===== src/rtl/mole_round_sequencer.sv =====
// mole_round_sequencer
// Runs each whack-a-mole round: an off-gap, a position pick, a lit window,
// then a hit/miss judgement. It keeps score, misses and rounds, and decides
// game over for the selected game mode.
//
// Ports
//   clk          system clock
//   reset        asynchronous, active-high reset
//   start        level: 1 = game enabled, 0 = abort / return to idle
//   mode         0 normal, 1 deathmatch, 2 timed, 3 normal
//   max_rounds   round limit for normal mode, sampled when leaving IDLE
//   time_between off-gap length minus 1 (cycles)
//   time_on      light-on window length minus 1 (cycles)
//   rand_pos     free-running random position
//   time_up      countdown expiry, used in timed mode only
//   key_valid    high while a key is held
//   key          code of the held key
//   lights       one-hot LED drive while light_on
//   light_on     high in ON
//   light_pos    current target position
//   hit / miss   one-cycle judgement pulses (registered, never together)
//   score        saturating hit count
//   misses       saturating miss count
//   game_over    high in OVER
//   busy         high in GAP or ON
//   dbg_state    current FSM state code
//
// Optional feature macro: WRONG_KEY_PENALTY_EN
//   defined   : a fresh press of a wrong valid key in ON ends the round as a miss
//   undefined : wrong keys are ignored
//
// Key handshake: key_valid is a level; only its rising edge (press) is acted
// on, so a held key, or a key code changing while held, never scores again.

module mole_round_sequencer #(
  parameter int CNT_W   = 28,
  parameter int POS_W   = 4,
  parameter int NUM_POS = 9,
  parameter int SCORE_W = 7
) (
  input  logic               clk,
  input  logic               reset,
  input  logic               start,
  input  logic [1:0]         mode,
  input  logic [SCORE_W-1:0] max_rounds,
  input  logic [CNT_W-1:0]   time_between,
  input  logic [CNT_W-1:0]   time_on,
  input  logic [POS_W-1:0]   rand_pos,
  input  logic               time_up,
  input  logic               key_valid,
  input  logic [POS_W-1:0]   key,
  output logic [NUM_POS-1:0] lights,
  output logic               light_on,
  output logic [POS_W-1:0]   light_pos,
  output logic               hit,
  output logic               miss,
  output logic [SCORE_W-1:0] score,
  output logic [SCORE_W-1:0] misses,
  output logic               game_over,
  output logic               busy,
  output logic [2:0]         dbg_state
);

  localparam logic [2:0] S_IDLE = 3'd0;
  localparam logic [2:0] S_GAP  = 3'd1;
  localparam logic [2:0] S_ON   = 3'd2;
  localparam logic [2:0] S_END  = 3'd3;  // registered round-end decision
  localparam logic [2:0] S_OVER = 3'd4;

  localparam logic [POS_W-1:0]   NP   = POS_W'(NUM_POS);
  localparam logic [POS_W-1:0]   LAST = POS_W'(NUM_POS - 1);
  localparam logic [SCORE_W-1:0] SAT  = '1;

  logic [2:0]         r_state;
  logic [CNT_W-1:0]   r_cnt;
  logic [POS_W-1:0]   r_pos;      // also serves as the previous position
  logic               r_kv_q;
  logic               r_hit;
  logic               r_miss;
  logic               r_was_miss;
  logic [SCORE_W-1:0] r_score;
  logic [SCORE_W-1:0] r_misses;
  logic [SCORE_W-1:0] r_rounds;
  logic [SCORE_W-1:0] r_max;

  logic [POS_W-1:0]   w_p1;
  logic [POS_W-1:0]   w_p2;
  logic [POS_W-1:0]   w_pick;
  logic               w_press;
  logic               w_cnt_zero;
  logic               w_wrong;
  logic               w_hit;
  logic               w_miss;
  logic               w_round_mode;
  logic               w_death_mode;
  logic               w_timed_stop;

  function automatic logic [SCORE_W-1:0] sat_inc(input logic [SCORE_W-1:0] v);
    return (v == SAT) ? v : v + SCORE_W'(1);
  endfunction

  // Fold an out-of-range random value back into range, then avoid repeating
  // the last lit position.
  always_comb begin
    w_p1   = (rand_pos >= NP) ? (rand_pos - NP) : rand_pos;
    w_p2   = (w_p1 >= NP) ? '0 : w_p1;
    w_pick = w_p2;
    if (w_p2 == r_pos) begin
      w_pick = (w_p2 == LAST) ? '0 : (w_p2 + POS_W'(1));
    end
  end

  assign w_press      = key_valid & ~r_kv_q;
  assign w_cnt_zero   = (r_cnt == '0);
  assign w_round_mode = (mode == 2'd0) || (mode == 2'd3);
  assign w_death_mode = (mode == 2'd1);
  assign w_timed_stop = (mode == 2'd2) && time_up;

`ifdef WRONG_KEY_PENALTY_EN
  assign w_wrong = w_press && (key != r_pos) && (key < NP);
`else
  assign w_wrong = 1'b0;
`endif

  // Judgement is suppressed on abort; a correct press beats a timeout.
  assign w_hit  = (r_state == S_ON) && start && w_press && (key == r_pos);
  assign w_miss = (r_state == S_ON) && start && !w_hit && (w_cnt_zero || w_wrong);

  always_ff @(posedge clk or posedge reset) begin
    if (reset) begin
      r_state    <= S_IDLE;
      r_cnt      <= '0;
      r_pos      <= '0;
      r_kv_q     <= 1'b0;
      r_hit      <= 1'b0;
      r_miss     <= 1'b0;
      r_was_miss <= 1'b0;
      r_score    <= '0;
      r_misses   <= '0;
      r_rounds   <= '0;
      r_max      <= '0;
    end else begin
      r_kv_q <= key_valid;
      r_hit  <= w_hit;
      r_miss <= w_miss;

      if (w_hit) begin
        r_score  <= sat_inc(r_score);
        r_rounds <= sat_inc(r_rounds);
      end else if (w_miss) begin
        r_misses <= sat_inc(r_misses);
        r_rounds <= sat_inc(r_rounds);
      end

      case (r_state)
        S_IDLE: begin
          if (start) begin
            r_score  <= '0;
            r_misses <= '0;
            r_rounds <= '0;
            r_max    <= (max_rounds == '0) ? SCORE_W'(1) : max_rounds;
            r_cnt    <= time_between;
            r_state  <= S_GAP;
          end
        end
        S_GAP: begin
          if (!start) begin
            r_state <= S_IDLE;
          end else if (w_timed_stop) begin
            r_state <= S_OVER;
          end else if (w_cnt_zero) begin
            r_pos   <= w_pick;
            r_cnt   <= time_on;
            r_state <= S_ON;
          end else begin
            r_cnt <= r_cnt - CNT_W'(1);
          end
        end
        S_ON: begin
          if (!start) begin
            r_state <= S_IDLE;
          end else if (w_timed_stop) begin
            r_state <= S_OVER;
          end else if (w_hit || w_miss) begin
            r_was_miss <= w_miss;
            r_state    <= S_END;
          end else begin
            r_cnt <= r_cnt - CNT_W'(1);
          end
        end
        S_END: begin
          if (!start) begin
            r_state <= S_IDLE;
          end else if (w_timed_stop) begin
            r_state <= S_OVER;
          end else if (w_round_mode && (r_rounds == r_max)) begin
            r_state <= S_OVER;
          end else if (w_death_mode && r_was_miss) begin
            r_state <= S_OVER;
          end else begin
            r_cnt   <= time_between;
            r_state <= S_GAP;
          end
        end
        S_OVER: begin
          if (!start) begin
            r_state <= S_IDLE;
          end
        end
        default: r_state <= S_IDLE;
      endcase
    end
  end

  assign light_on  = (r_state == S_ON);
  assign lights    = light_on ? (NUM_POS'(1) << r_pos) : '0;
  assign light_pos = r_pos;
  assign hit       = r_hit;
  assign miss      = r_miss;
  assign score     = r_score;
  assign misses    = r_misses;
  assign game_over = (r_state == S_OVER);
  assign busy      = (r_state == S_GAP) || (r_state == S_ON);
  assign dbg_state = r_state;

endmodule


===== config.mk =====
export PLATFORM = ihp-sg13g2
export DESIGN_NAME = mole_round_sequencer
export DESIGN_NICKNAME = d
export VERILOG_FILES = /design/src/rtl/mole_round_sequencer.sv
export SDC_FILE = /design/constraint.sdc
export NUM_CORES = 1
export LEC_CHECK = 0
export BUFFER_PORTS_ARGS = -buffer_cell sg13g2_buf_1
export CAP_MARGIN = 20
export CORE_UTILIZATION = 50
export CTS_BUF_LIST = sg13g2_buf_8
export CTS_CLUSTER_SIZE = 7
export DETAILED_ROUTE_END_ITERATION = 10
export HOLD_SLACK_MARGIN = 0.06
export PLACE_DENSITY_LB_ADDON = 0.08
export SYNTH_ARGS = -nofsm -noshare
export SYNTH_HDL_FRONTEND = slang
export SYNTH_SLANG_ARGS = --single-unit

===== constraint.sdc =====
create_clock -name clk -period 5.15 [get_ports clk]
set_clock_uncertainty 0.15 [all_clocks]
set_input_delay 1.03 -clock clk [delete_from_list [all_inputs] [get_ports clk]]
set_output_delay 1.03 -clock clk [all_outputs]
set_load 0.05 [all_outputs]

==> run summary, run 1 <==
Die W: 163.2 µm
Yosys cell types: 32
Worst-Margin Slew: 405.8 ps
gp weighted congestion: 0.5183
fin cells: 707
Ys Warns: 1
failing checks: fanout limit
endpoint type of the worst setup path: output pin
Synth Instances: 568
Largest stage delay, worst path: 380 ps
peak supply drop: 3069 µV
WL/cell: 25.50 µm
critical path, cell by cell: nand2b_1 > nor2_1 > nand3b_1 > nor3_1 > buf_1
worst min path class: flip-flop to flip-flop
chip height: 163.2 µm
Routed Antenna Nets: 0
CTS tree: built
drt first pass iters: 4
clock sinks: 67
sequential area share after synthesis: 39.94%
final worst slack: 2261 ps
die area: 0.02664 mm²
Top-Level Pins: 113
XOR/XNOR Fraction of Synth Area: 2.649%
Starting Density: 51.61%
simple-gate share of the synthesized area: 25.81%
clock latency on the worst-skew pair: 220 ps
Rows: 33
status: finished with violations
H-tree level count: 4
Final Slew Violations: 0
HPWL Detailed: 14,360 µm
RSZ-0062 raised after global routing: no
# fillers: 934
CP Launch Type: flip-flop
Tcrit/Tclk final: 56.09%
max-cap viol count: 0
gr usage total: 9.271%
Vias/cell: 6.318
largest family of logic cells by synthesized area: simple AND/OR/NAND/NOR gates
Relative slew margins: 83.82%
critical path data arrival time: 1710 ps
Root Driver: buf_8
Compound-Gate Fraction of Synth Area: 21.07%
post-layout min period: 2889 ps
Syn-to-layout area delta: 14.70%
1st-iter DRT viols: 249
first-pass GRT wire length: 28,480 µm
cts bufs inserted: 17
multiplexer share of the synthesized area: 2.649%
setup slack at placement: 2187 ps
post-CTS resize count: 0
Setup violations, final: 0
Routed WL: 18,030 µm
vias in the first global route: 4,403
Tap Count: 0
Seq cells post-synth: 67
Cells after DPL: 677
antenna fix cells: 0
CTS clk-pin slew, worst paths: 30 ps
slowest library cell on the worst path: nor2_1
worst-path fanout max: 8
Core Area: 0.01593 mm²
maximum clock rate: 346.2 MHz
max-fanout violation count: 1
setup bufs post-CTS: 0
syn avg cell area: 14.47 µm²
Hold Vio Cnt, Final: 0
largest net degree at the start of global routing: 17
P_leak: 0.4377 µW
WP data required: 3970 ps
nets: 774
grt total ovfl: 0
syn_nets: 646
crit path kind: flip-flop to output pin
mapped cell area: 0.008219 mm²
CTS Hold Bufs: 0
setup TNS: 0 ps
share of cells above drive strength 1: 3.395%
via count: 4,467
initial antenna violation count: 0
CTS max path bufs: 2
# DRC: 0
Port Buffer Count: 112
Power Dens Cells: 185.2 mW/mm²
## critical path, delay by kind of cell, from the launching register on
family,cells,cell delay (ps)
flip-flops,1,260
AND/OR/NAND/NOR,4,980
buffers and inverters,1,240
## worst paths after layout
kind	start	to	slack (ps)	cells after the start
max in group asynchronous	reset	dbg_state[0]	2870	6
min	r_max[0]	r_max[0]	150	2
min reg2reg	r_max[0]	r_max[0]	150	2
max reg2reg	r_cnt[19]	r_cnt[16]	2440	10
max	dbg_state[1]	lights[5]	2260	5
min in group asynchronous	reset	r_max[1]	990	2
## synthesized netlist by cell type (all sizes together)
cell type	instances	share of area, %
nand2	34	3.0
nand3b	5	0.77
a221oi	17	3.0
inv	41	2.7
xor2	5	0.88
nor4	20	3.2
dfrbpq	67	40
nor3	24	2.6
or3	5	0.77
or4	4	0.71
and3	11	1.7
o21ai	54	6.0
nor2	32	2.8
and2	13	1.4
nand3	16	1.8
a21oi	40	4.5
nor2b	9	0.99
buf	51	5.2
a21o	28	4.3
nand2b	14	1.6
and4	10	1.8
mux2	12	2.6
a22oi	25	3.3
or2	9	0.99
nand4	12	1.6
xnor2	10	1.8
## placed cells by master, fill, tap and decap left out, types with 9 or more instances in the layout
| cell type | Yosys | layout |
|---|---|---|
| nand2_1 | 33 | 33 |
| nor2_1 | 32 | 32 |
| buf_1 | 46 | 160 |
| buf_8 | 2 | 17 |
| nand4_1 | 12 | 12 |
| a221oi_1 | 17 | 17 |
| nand3_1 | 16 | 16 |
| and3_1 | 11 | 11 |
| a21oi_1 | 39 | 39 |
| o21ai_1 | 54 | 54 |
| nor4_1 | 16 | 16 |
| and2_1 | 13 | 13 |
| a22oi_1 | 25 | 25 |
| or2_1 | 9 | 9 |
| dfrbpq_1 | 67 | 67 |
| mux2_1 | 12 | 12 |
| inv_1 | 41 | 54 |
| a21o_1 | 28 | 28 |
| nor3_1 | 24 | 24 |
| nor2b_1 | 9 | 9 |
| xnor2_1 | 10 | 10 |
| nand2b_1 | 13 | 13 |
| and4_1 | 10 | 10 |
## stage by stage
step	area [µm²]	total power (µW)	hold WS, ps	util, %
floorplan	8219	1250	113.5	-
global placement	8956	1335	138.7	56.23
detailed placement	8956	1344	141.6	56.23
CTS	9428	1752	149.9	59.19
global route	9428	1837	169.5	59.19
finish	9428	1746	146.8	59.19
## state kept, by name, summed over array words and instances (netlist names)
signal / cells
r_cnt: 28
misses: 7
r_max: 7
r_rounds: 7
score: 7
light_pos: 4
dbg_state: 3
hit: 1
miss: 1
r_kv_q: 1
r_was_miss: 1
## where the power goes
| group | internal, µW | total [µW] | switching (µW) |
|---|---|---|---|
| sequential | 883 | 953 | 69.1 |
| clock | 247 | 401 | 153 |
| combinational | 162 | 392 | 230 |
## kinds of logic (layout without fill, tap and decap cells)
group,count (synthesis),after routing
flops,67,67
mux,12,12
simple gates,218,218
compound gates,164,164
buf+inv,92,231
xor+xnor,15,15
## per-layer routing
metal   global-route usage [%]  vias to the layer above  share of wire, %  routed length [µm]
Metal5                       0                        -                 0                   0
Metal4                 0.08618                        0               2.7                 491
Metal3                   13.81                      103                43                7721
Metal2                   24.39                     2011                54                9813
Metal1                       -                     2353                 -                   -
## cell type report
class	instances	area (µm²)	area share, %
inverter	41	223.2	2.367
multi-input combinational	409	4289	45.50
clock inverter	13	70.76	0.7506
clock buffer	17	401.0	4.253
timing repair buffer	160	1161	12.32
sequential	67	3282	34.82
Note: power is estimated with default switching activity, not from simulation.
==> inputs of run 2 (changes only) <==
==> constraint.sdc (replaced) <==
create_clock -name clk -period 2.86 [get_ports clk]
set_clock_uncertainty 0.15 [all_clocks]
set_input_delay 0.572 -clock clk [delete_from_list [all_inputs] [get_ports clk]]
set_output_delay 0.572 -clock clk [all_outputs]
set_load 0.05 [all_outputs]
==> run 2 against run 1 <==
The flow still finishes with violations (fanout limit). Utilization is 0.14 points higher. Clock-buffer cell count stayed put. First-iteration DRC count is 1.6% lower.
==> run summary, run 2 (synthesis gave the netlist of run 1 again) <==
Syn-to-layout area delta: 14.97%
worst min path class: flip-flop to flip-flop
Setup violations, final: 0
nets: 777
post-layout min period: 2179 ps
failing checks: fanout limit
WP data required: 2140 ps
CTS max path bufs: 2
worst-path fanout max: 8
gr usage total: 9.411%
post-CTS resize count: 0
HPWL Detailed: 14,720 µm
Vias/cell: 6.366
Cells after DPL: 680
Routed WL: 18,200 µm
chip height: 163.2 µm
CP Launch Type: flip-flop
# DRC: 0
CTS tree: built
Tcrit/Tclk final: 76.18%
peak supply drop: 6165 µV
drt first pass iters: 4
Root Driver: buf_8
critical path data arrival time: 1460 ps
endpoint type of the worst setup path: output pin
fin cells: 710
antenna fix cells: 0
gp weighted congestion: 0.5228
commonest non-fill, non-tap cell in the layout: buf_1
footprint of the multi-input gates: 0.004289 mm²
Routed Antenna Nets: 0
FF-to-FF path depth: 10
Power Dens Cells: 333.1 mW/mm²
die area: 0.02664 mm²
largest net degree at the start of global routing: 17
most frequent cells in the layout: buf_1 (163), dfrbpq_1 (67), inv_1 (54), o21ai_1 (54), a21oi_1 (39)
max reg flops: 28
status: finished with violations
most flop-heavy register: r_cnt
P_leak: 0.4400 µW
grt total ovfl: 0
worst setup path end: lights[7]
first-pass GRT wire length: 28,840 µm
setup bufs post-CTS: 0
Critical R2R Launch: r_cnt[19]
maximum clock rate: 459.0 MHz
max-cap viol count: 0
vias in the first global route: 4,528
Register Area: 0.003282 mm²
FF-to-FF End: r_cnt[20]
# fillers: 898
1st-iter DRT viols: 245
CTS Hold Bufs: 0
clock sinks: 67
hold depth: 2
Hold Vio Cnt, Final: 0
max-fanout violation count: 1
H-tree level count: 4
clock latency on the worst-skew pair: 220 ps
Final Slew Violations: 0
Relative slew margins: 81.96%
CTS clk-pin slew, worst paths: 30 ps
Die W: 163.2 µm
Worst-Margin Slew: 452.4 ps
initial antenna violation count: 0
Top-Level Pins: 113
start point of the critical path: dbg_state[1]
Rows: 33
WL/cell: 25.64 µm
R2R Setup Slk: 690 ps
via count: 4,520
share of cells above drive strength 1: 3.380%
cts bufs inserted: 17
setup TNS: 0 ps
Tap Count: 0
RSZ-0062 raised after global routing: no
Port Buffer Count: 112
Starting Density: 51.61%
Core Area: 0.01593 mm²
crit path kind: flip-flop to output pin
## run 2: changes by cell type in the layout (fill, tap and decap cells not counted)
cell   before  now
buf_1     160  163
## run 2: layout make-up
cell class	count	share of cell area, %
sequential	67	34.74
clock inverter	13	0.7488
clock buffer	17	4.243
multi-input combinational	409	45.39
inverter	41	2.362
timing repair buffer	163	12.52
## run 2: worst min path at each step
stage	from	endpoint	slack (ps)
after floorplan	r_was_miss	r_was_miss	110
after global placement	r_max[0]	r_max[0]	140
after detailed placement	r_cnt[27]	r_cnt[27]	160
after CTS	r_cnt[27]	r_cnt[27]	170
after global routing	r_cnt[27]	r_cnt[27]	180
final	r_was_miss	r_was_miss	160
## run 2: report_power, final
| part | switching, µW | internal, µW |
|---|---|---|
| Combinational | 416 | 293 |
| Clock | 278 | 445 |
| Sequential | 124 | 1590 |
| Total | 818 | 2330 |
## run 2: critical path: stages (launching register included)
cell and delay (ps):
dfrbpq_1 250, nand2b_1 190, nor2_1 210, nand3b_1 200, nor3_1 130, buf_1 240
## run 2: metrics by stage
| stage | cell area (µm²) | worst slack, ps | hold WS, ps | util, % | power [µW] |
|---|---|---|---|---|---|
| after global placement | 8978 | 732.8 | 138.4 | 56.37 | 2409 |
| after global routing | 9449 | 477.5 | 184.9 | 59.33 | 3313 |
| final | 9449 | 681.2 | 161.2 | 59.33 | 3148 |
| after detailed placement | 8978 | 652.0 | 156.2 | 56.37 | 2426 |
| after CTS | 9449 | 641.0 | 165.1 | 59.33 | 3159 |
| after floorplan | 8219 | 245.6 | 113.5 | - | 2250 |
## run 2: routing by layer
metal   wire (µm)  track usage, %  vias up
Metal1          -               -     2356
Metal2      10020           24.51     2064
Metal3       7720           14.26      100
Metal4        464         0.01724        0
Metal5          0               0        -
==> inputs of run 3 (changes only) <==
==> constraint.sdc (replaced) <==
create_clock -name clk -period 2.2 [get_ports clk]
set_clock_uncertainty 0.15 [all_clocks]
set_input_delay 0.44 -clock clk [delete_from_list [all_inputs] [get_ports clk]]
set_output_delay 0.44 -clock clk [all_outputs]
set_load 0.05 [all_outputs]
==> run 3 against run 2 <==
Global-route usage increased by 0.20 points. Cell count increased by 2.1%. Largest power group unchanged. Die area unchanged. The run still ends with fanout limit unresolved. Sequential cell count unchanged. Total power increased by 32%. Clock-buffer cell count unchanged.
==> run summary, run 3 (synthesis gave the netlist of run 1 again) <==
Starting Density: 51.61%
sequential power share: 53.8%
P_leak: 0.4308 µW
switching power of the nets: 1087 µW
Relative slew margins: 81.52%
Tcrit/Tclk final: 92.02%
CP Launch Type: flip-flop
maximum clock rate: 493.9 MHz
Metal2 Routed Length: 10,050 µm
max-fanout violation count: 1
post-layout min period: 2025 ps
failing checks: fanout limit
Comb pwr share: 23.1%
Port Buffer Count: 112
setup TNS: 0 ps
peak supply drop: 5471 µV
Root Driver: buf_8
Vias/cell: 6.343
nets: 792
Hold Vio Cnt, Final: 0
via count: 4,599
grt total ovfl: 0
slowest library cell on the worst path: nor4_1
Core Area: 0.01593 mm²
Worst-Margin Slew: 463.3 ps
status: finished with violations
RSZ-0062 raised after global routing: no
HPWL Detailed: 14,590 µm
CTS clk-pin slew, worst paths: 30 ps
post-CTS resize count: 0
WP data required: 1610 ps
Design Power: 4144 µW
1st-iter DRT viols: 235
first-pass GRT wire length: 29,600 µm
Final Slew Violations: 0
Tap Count: 0
worst-path fanout max: 8
Syn-to-layout area delta: 17.17%
chip height: 163.2 µm
Routed WL: 18,430 µm
share of cells above drive strength 1: 5.103%
commonest non-fill, non-tap cell in the layout: buf_1
Cells after DPL: 690
clock group share of total power: 23.1%
most flop-heavy register: r_cnt
WL Metal4: 389 µm
Routed Antenna Nets: 0
H-tree level count: 4
Power Dens Cells: 430.2 mW/mm²
most frequent cells in the layout: buf_1 (170), dfrbpq_1 (67), inv_1 (54), o21ai_1 (54), a21oi_1 (39)
CTS tree: built
final worst slack: 175.5 ps
gr usage total: 9.606%
largest net degree at the start of global routing: 17
Largest stage delay, worst path: 320 ps
die area: 0.02664 mm²
crit path kind: flip-flop to output pin
Internal Power: 3056 µW
initial antenna violation count: 0
WL/cell: 25.42 µm
vias in the first global route: 4,630
worst min path class: flip-flop to flip-flop
CTS max path bufs: 2
setup slack at placement: 109.7 ps
cts bufs inserted: 17
Rows: 33
sw frac: 26.24%
max reg flops: 28
WL Metal3: 7985 µm
clock latency on the worst-skew pair: 230 ps
Die W: 163.2 µm
Core Util, Final: 60.47%
Top-Level Pins: 113
Setup violations, final: 0
antenna fix cells: 0
endpoint type of the worst setup path: output pin
clock sinks: 67
# DRC: 0
drt first pass iters: 4
gp weighted congestion: 0.5065
critical path, cell by cell: nand2b_1 > nor4_1 > and3_1 > buf_1
fin cells: 725
critical path data arrival time: 1430 ps
max-cap viol count: 0
-- run 3: cell types whose count changed in the layout (fill, tap and decap cells not counted), sizes merged --
cell,change
buf,+15
-- run 3: per-stage QoR --
stage                     cell area [µm²]  hold WS (ps)
final                                9631         151.7
after global routing                 9631         148.3
after CTS                            9580         154.6
after detailed placement             9108         150.0
after global placement               9108         137.9
after floorplan                      8252         113.5
-- run 3: path summary, 6_finish.rpt --
path,cells after the start,end,from,slack [ps]
min in group asynchronous,2,r_max[5],reset,380
worst max-delay path,4,lights[3],dbg_state[1],180
max in group asynchronous,4,light_pos[0],reset,950
worst min register to register,2,r_max[0],r_max[0],150
worst max register to register,8,r_rounds[1],r_cnt[0],240
worst min-delay path,2,r_max[0],r_max[0],150
-- run 3: area by class of cell --
| cell class | count | area [µm²] |
|---|---|---|
| clock buffer | 17 | 401.0 |
| clock inverter | 13 | 70.76 |
| fill | 907 | 6296 |
| inverter | 41 | 223.2 |
| multi-input combinational | 409 | 4322 |
| sequential | 67 | 3282 |
| timing repair buffer | 178 | 1332 |
-- run 3: per-layer routing --
metal	part of all wire, %	GRT usage [%]	vias to the layer above
Metal1	-	-	2388
Metal4	2.1	0	2
Metal3	43	14.99	109
Metal2	55	24.47	2100
Metal5	0.0054	0	-
-- run 3: worst max-delay path: cells and delay by family, from the launching register on --
kind / cells / cell delay, ps
AND/OR/NAND/NOR: 3 / 730
buffers and inverters: 1 / 210
flip-flops: 1 / 260
-- run 3: power groups by stage --
stage / clock (µW) / sequential [µW] / combinational (µW)
final: 956 / 2230 / 958
after CTS: 969 / 2230 / 933
after floorplan: 0 / 2200 / 727
after global placement: 0 / 2240 / 904
after global routing: 1030 / 2260 / 1070
after detailed placement: 0 / 2240 / 929
-- run 3: what timing repair did --
item,CTS,global route
setup buffers,0,5
endpoints found under the setup margin,0,5
hold buffers,0,0
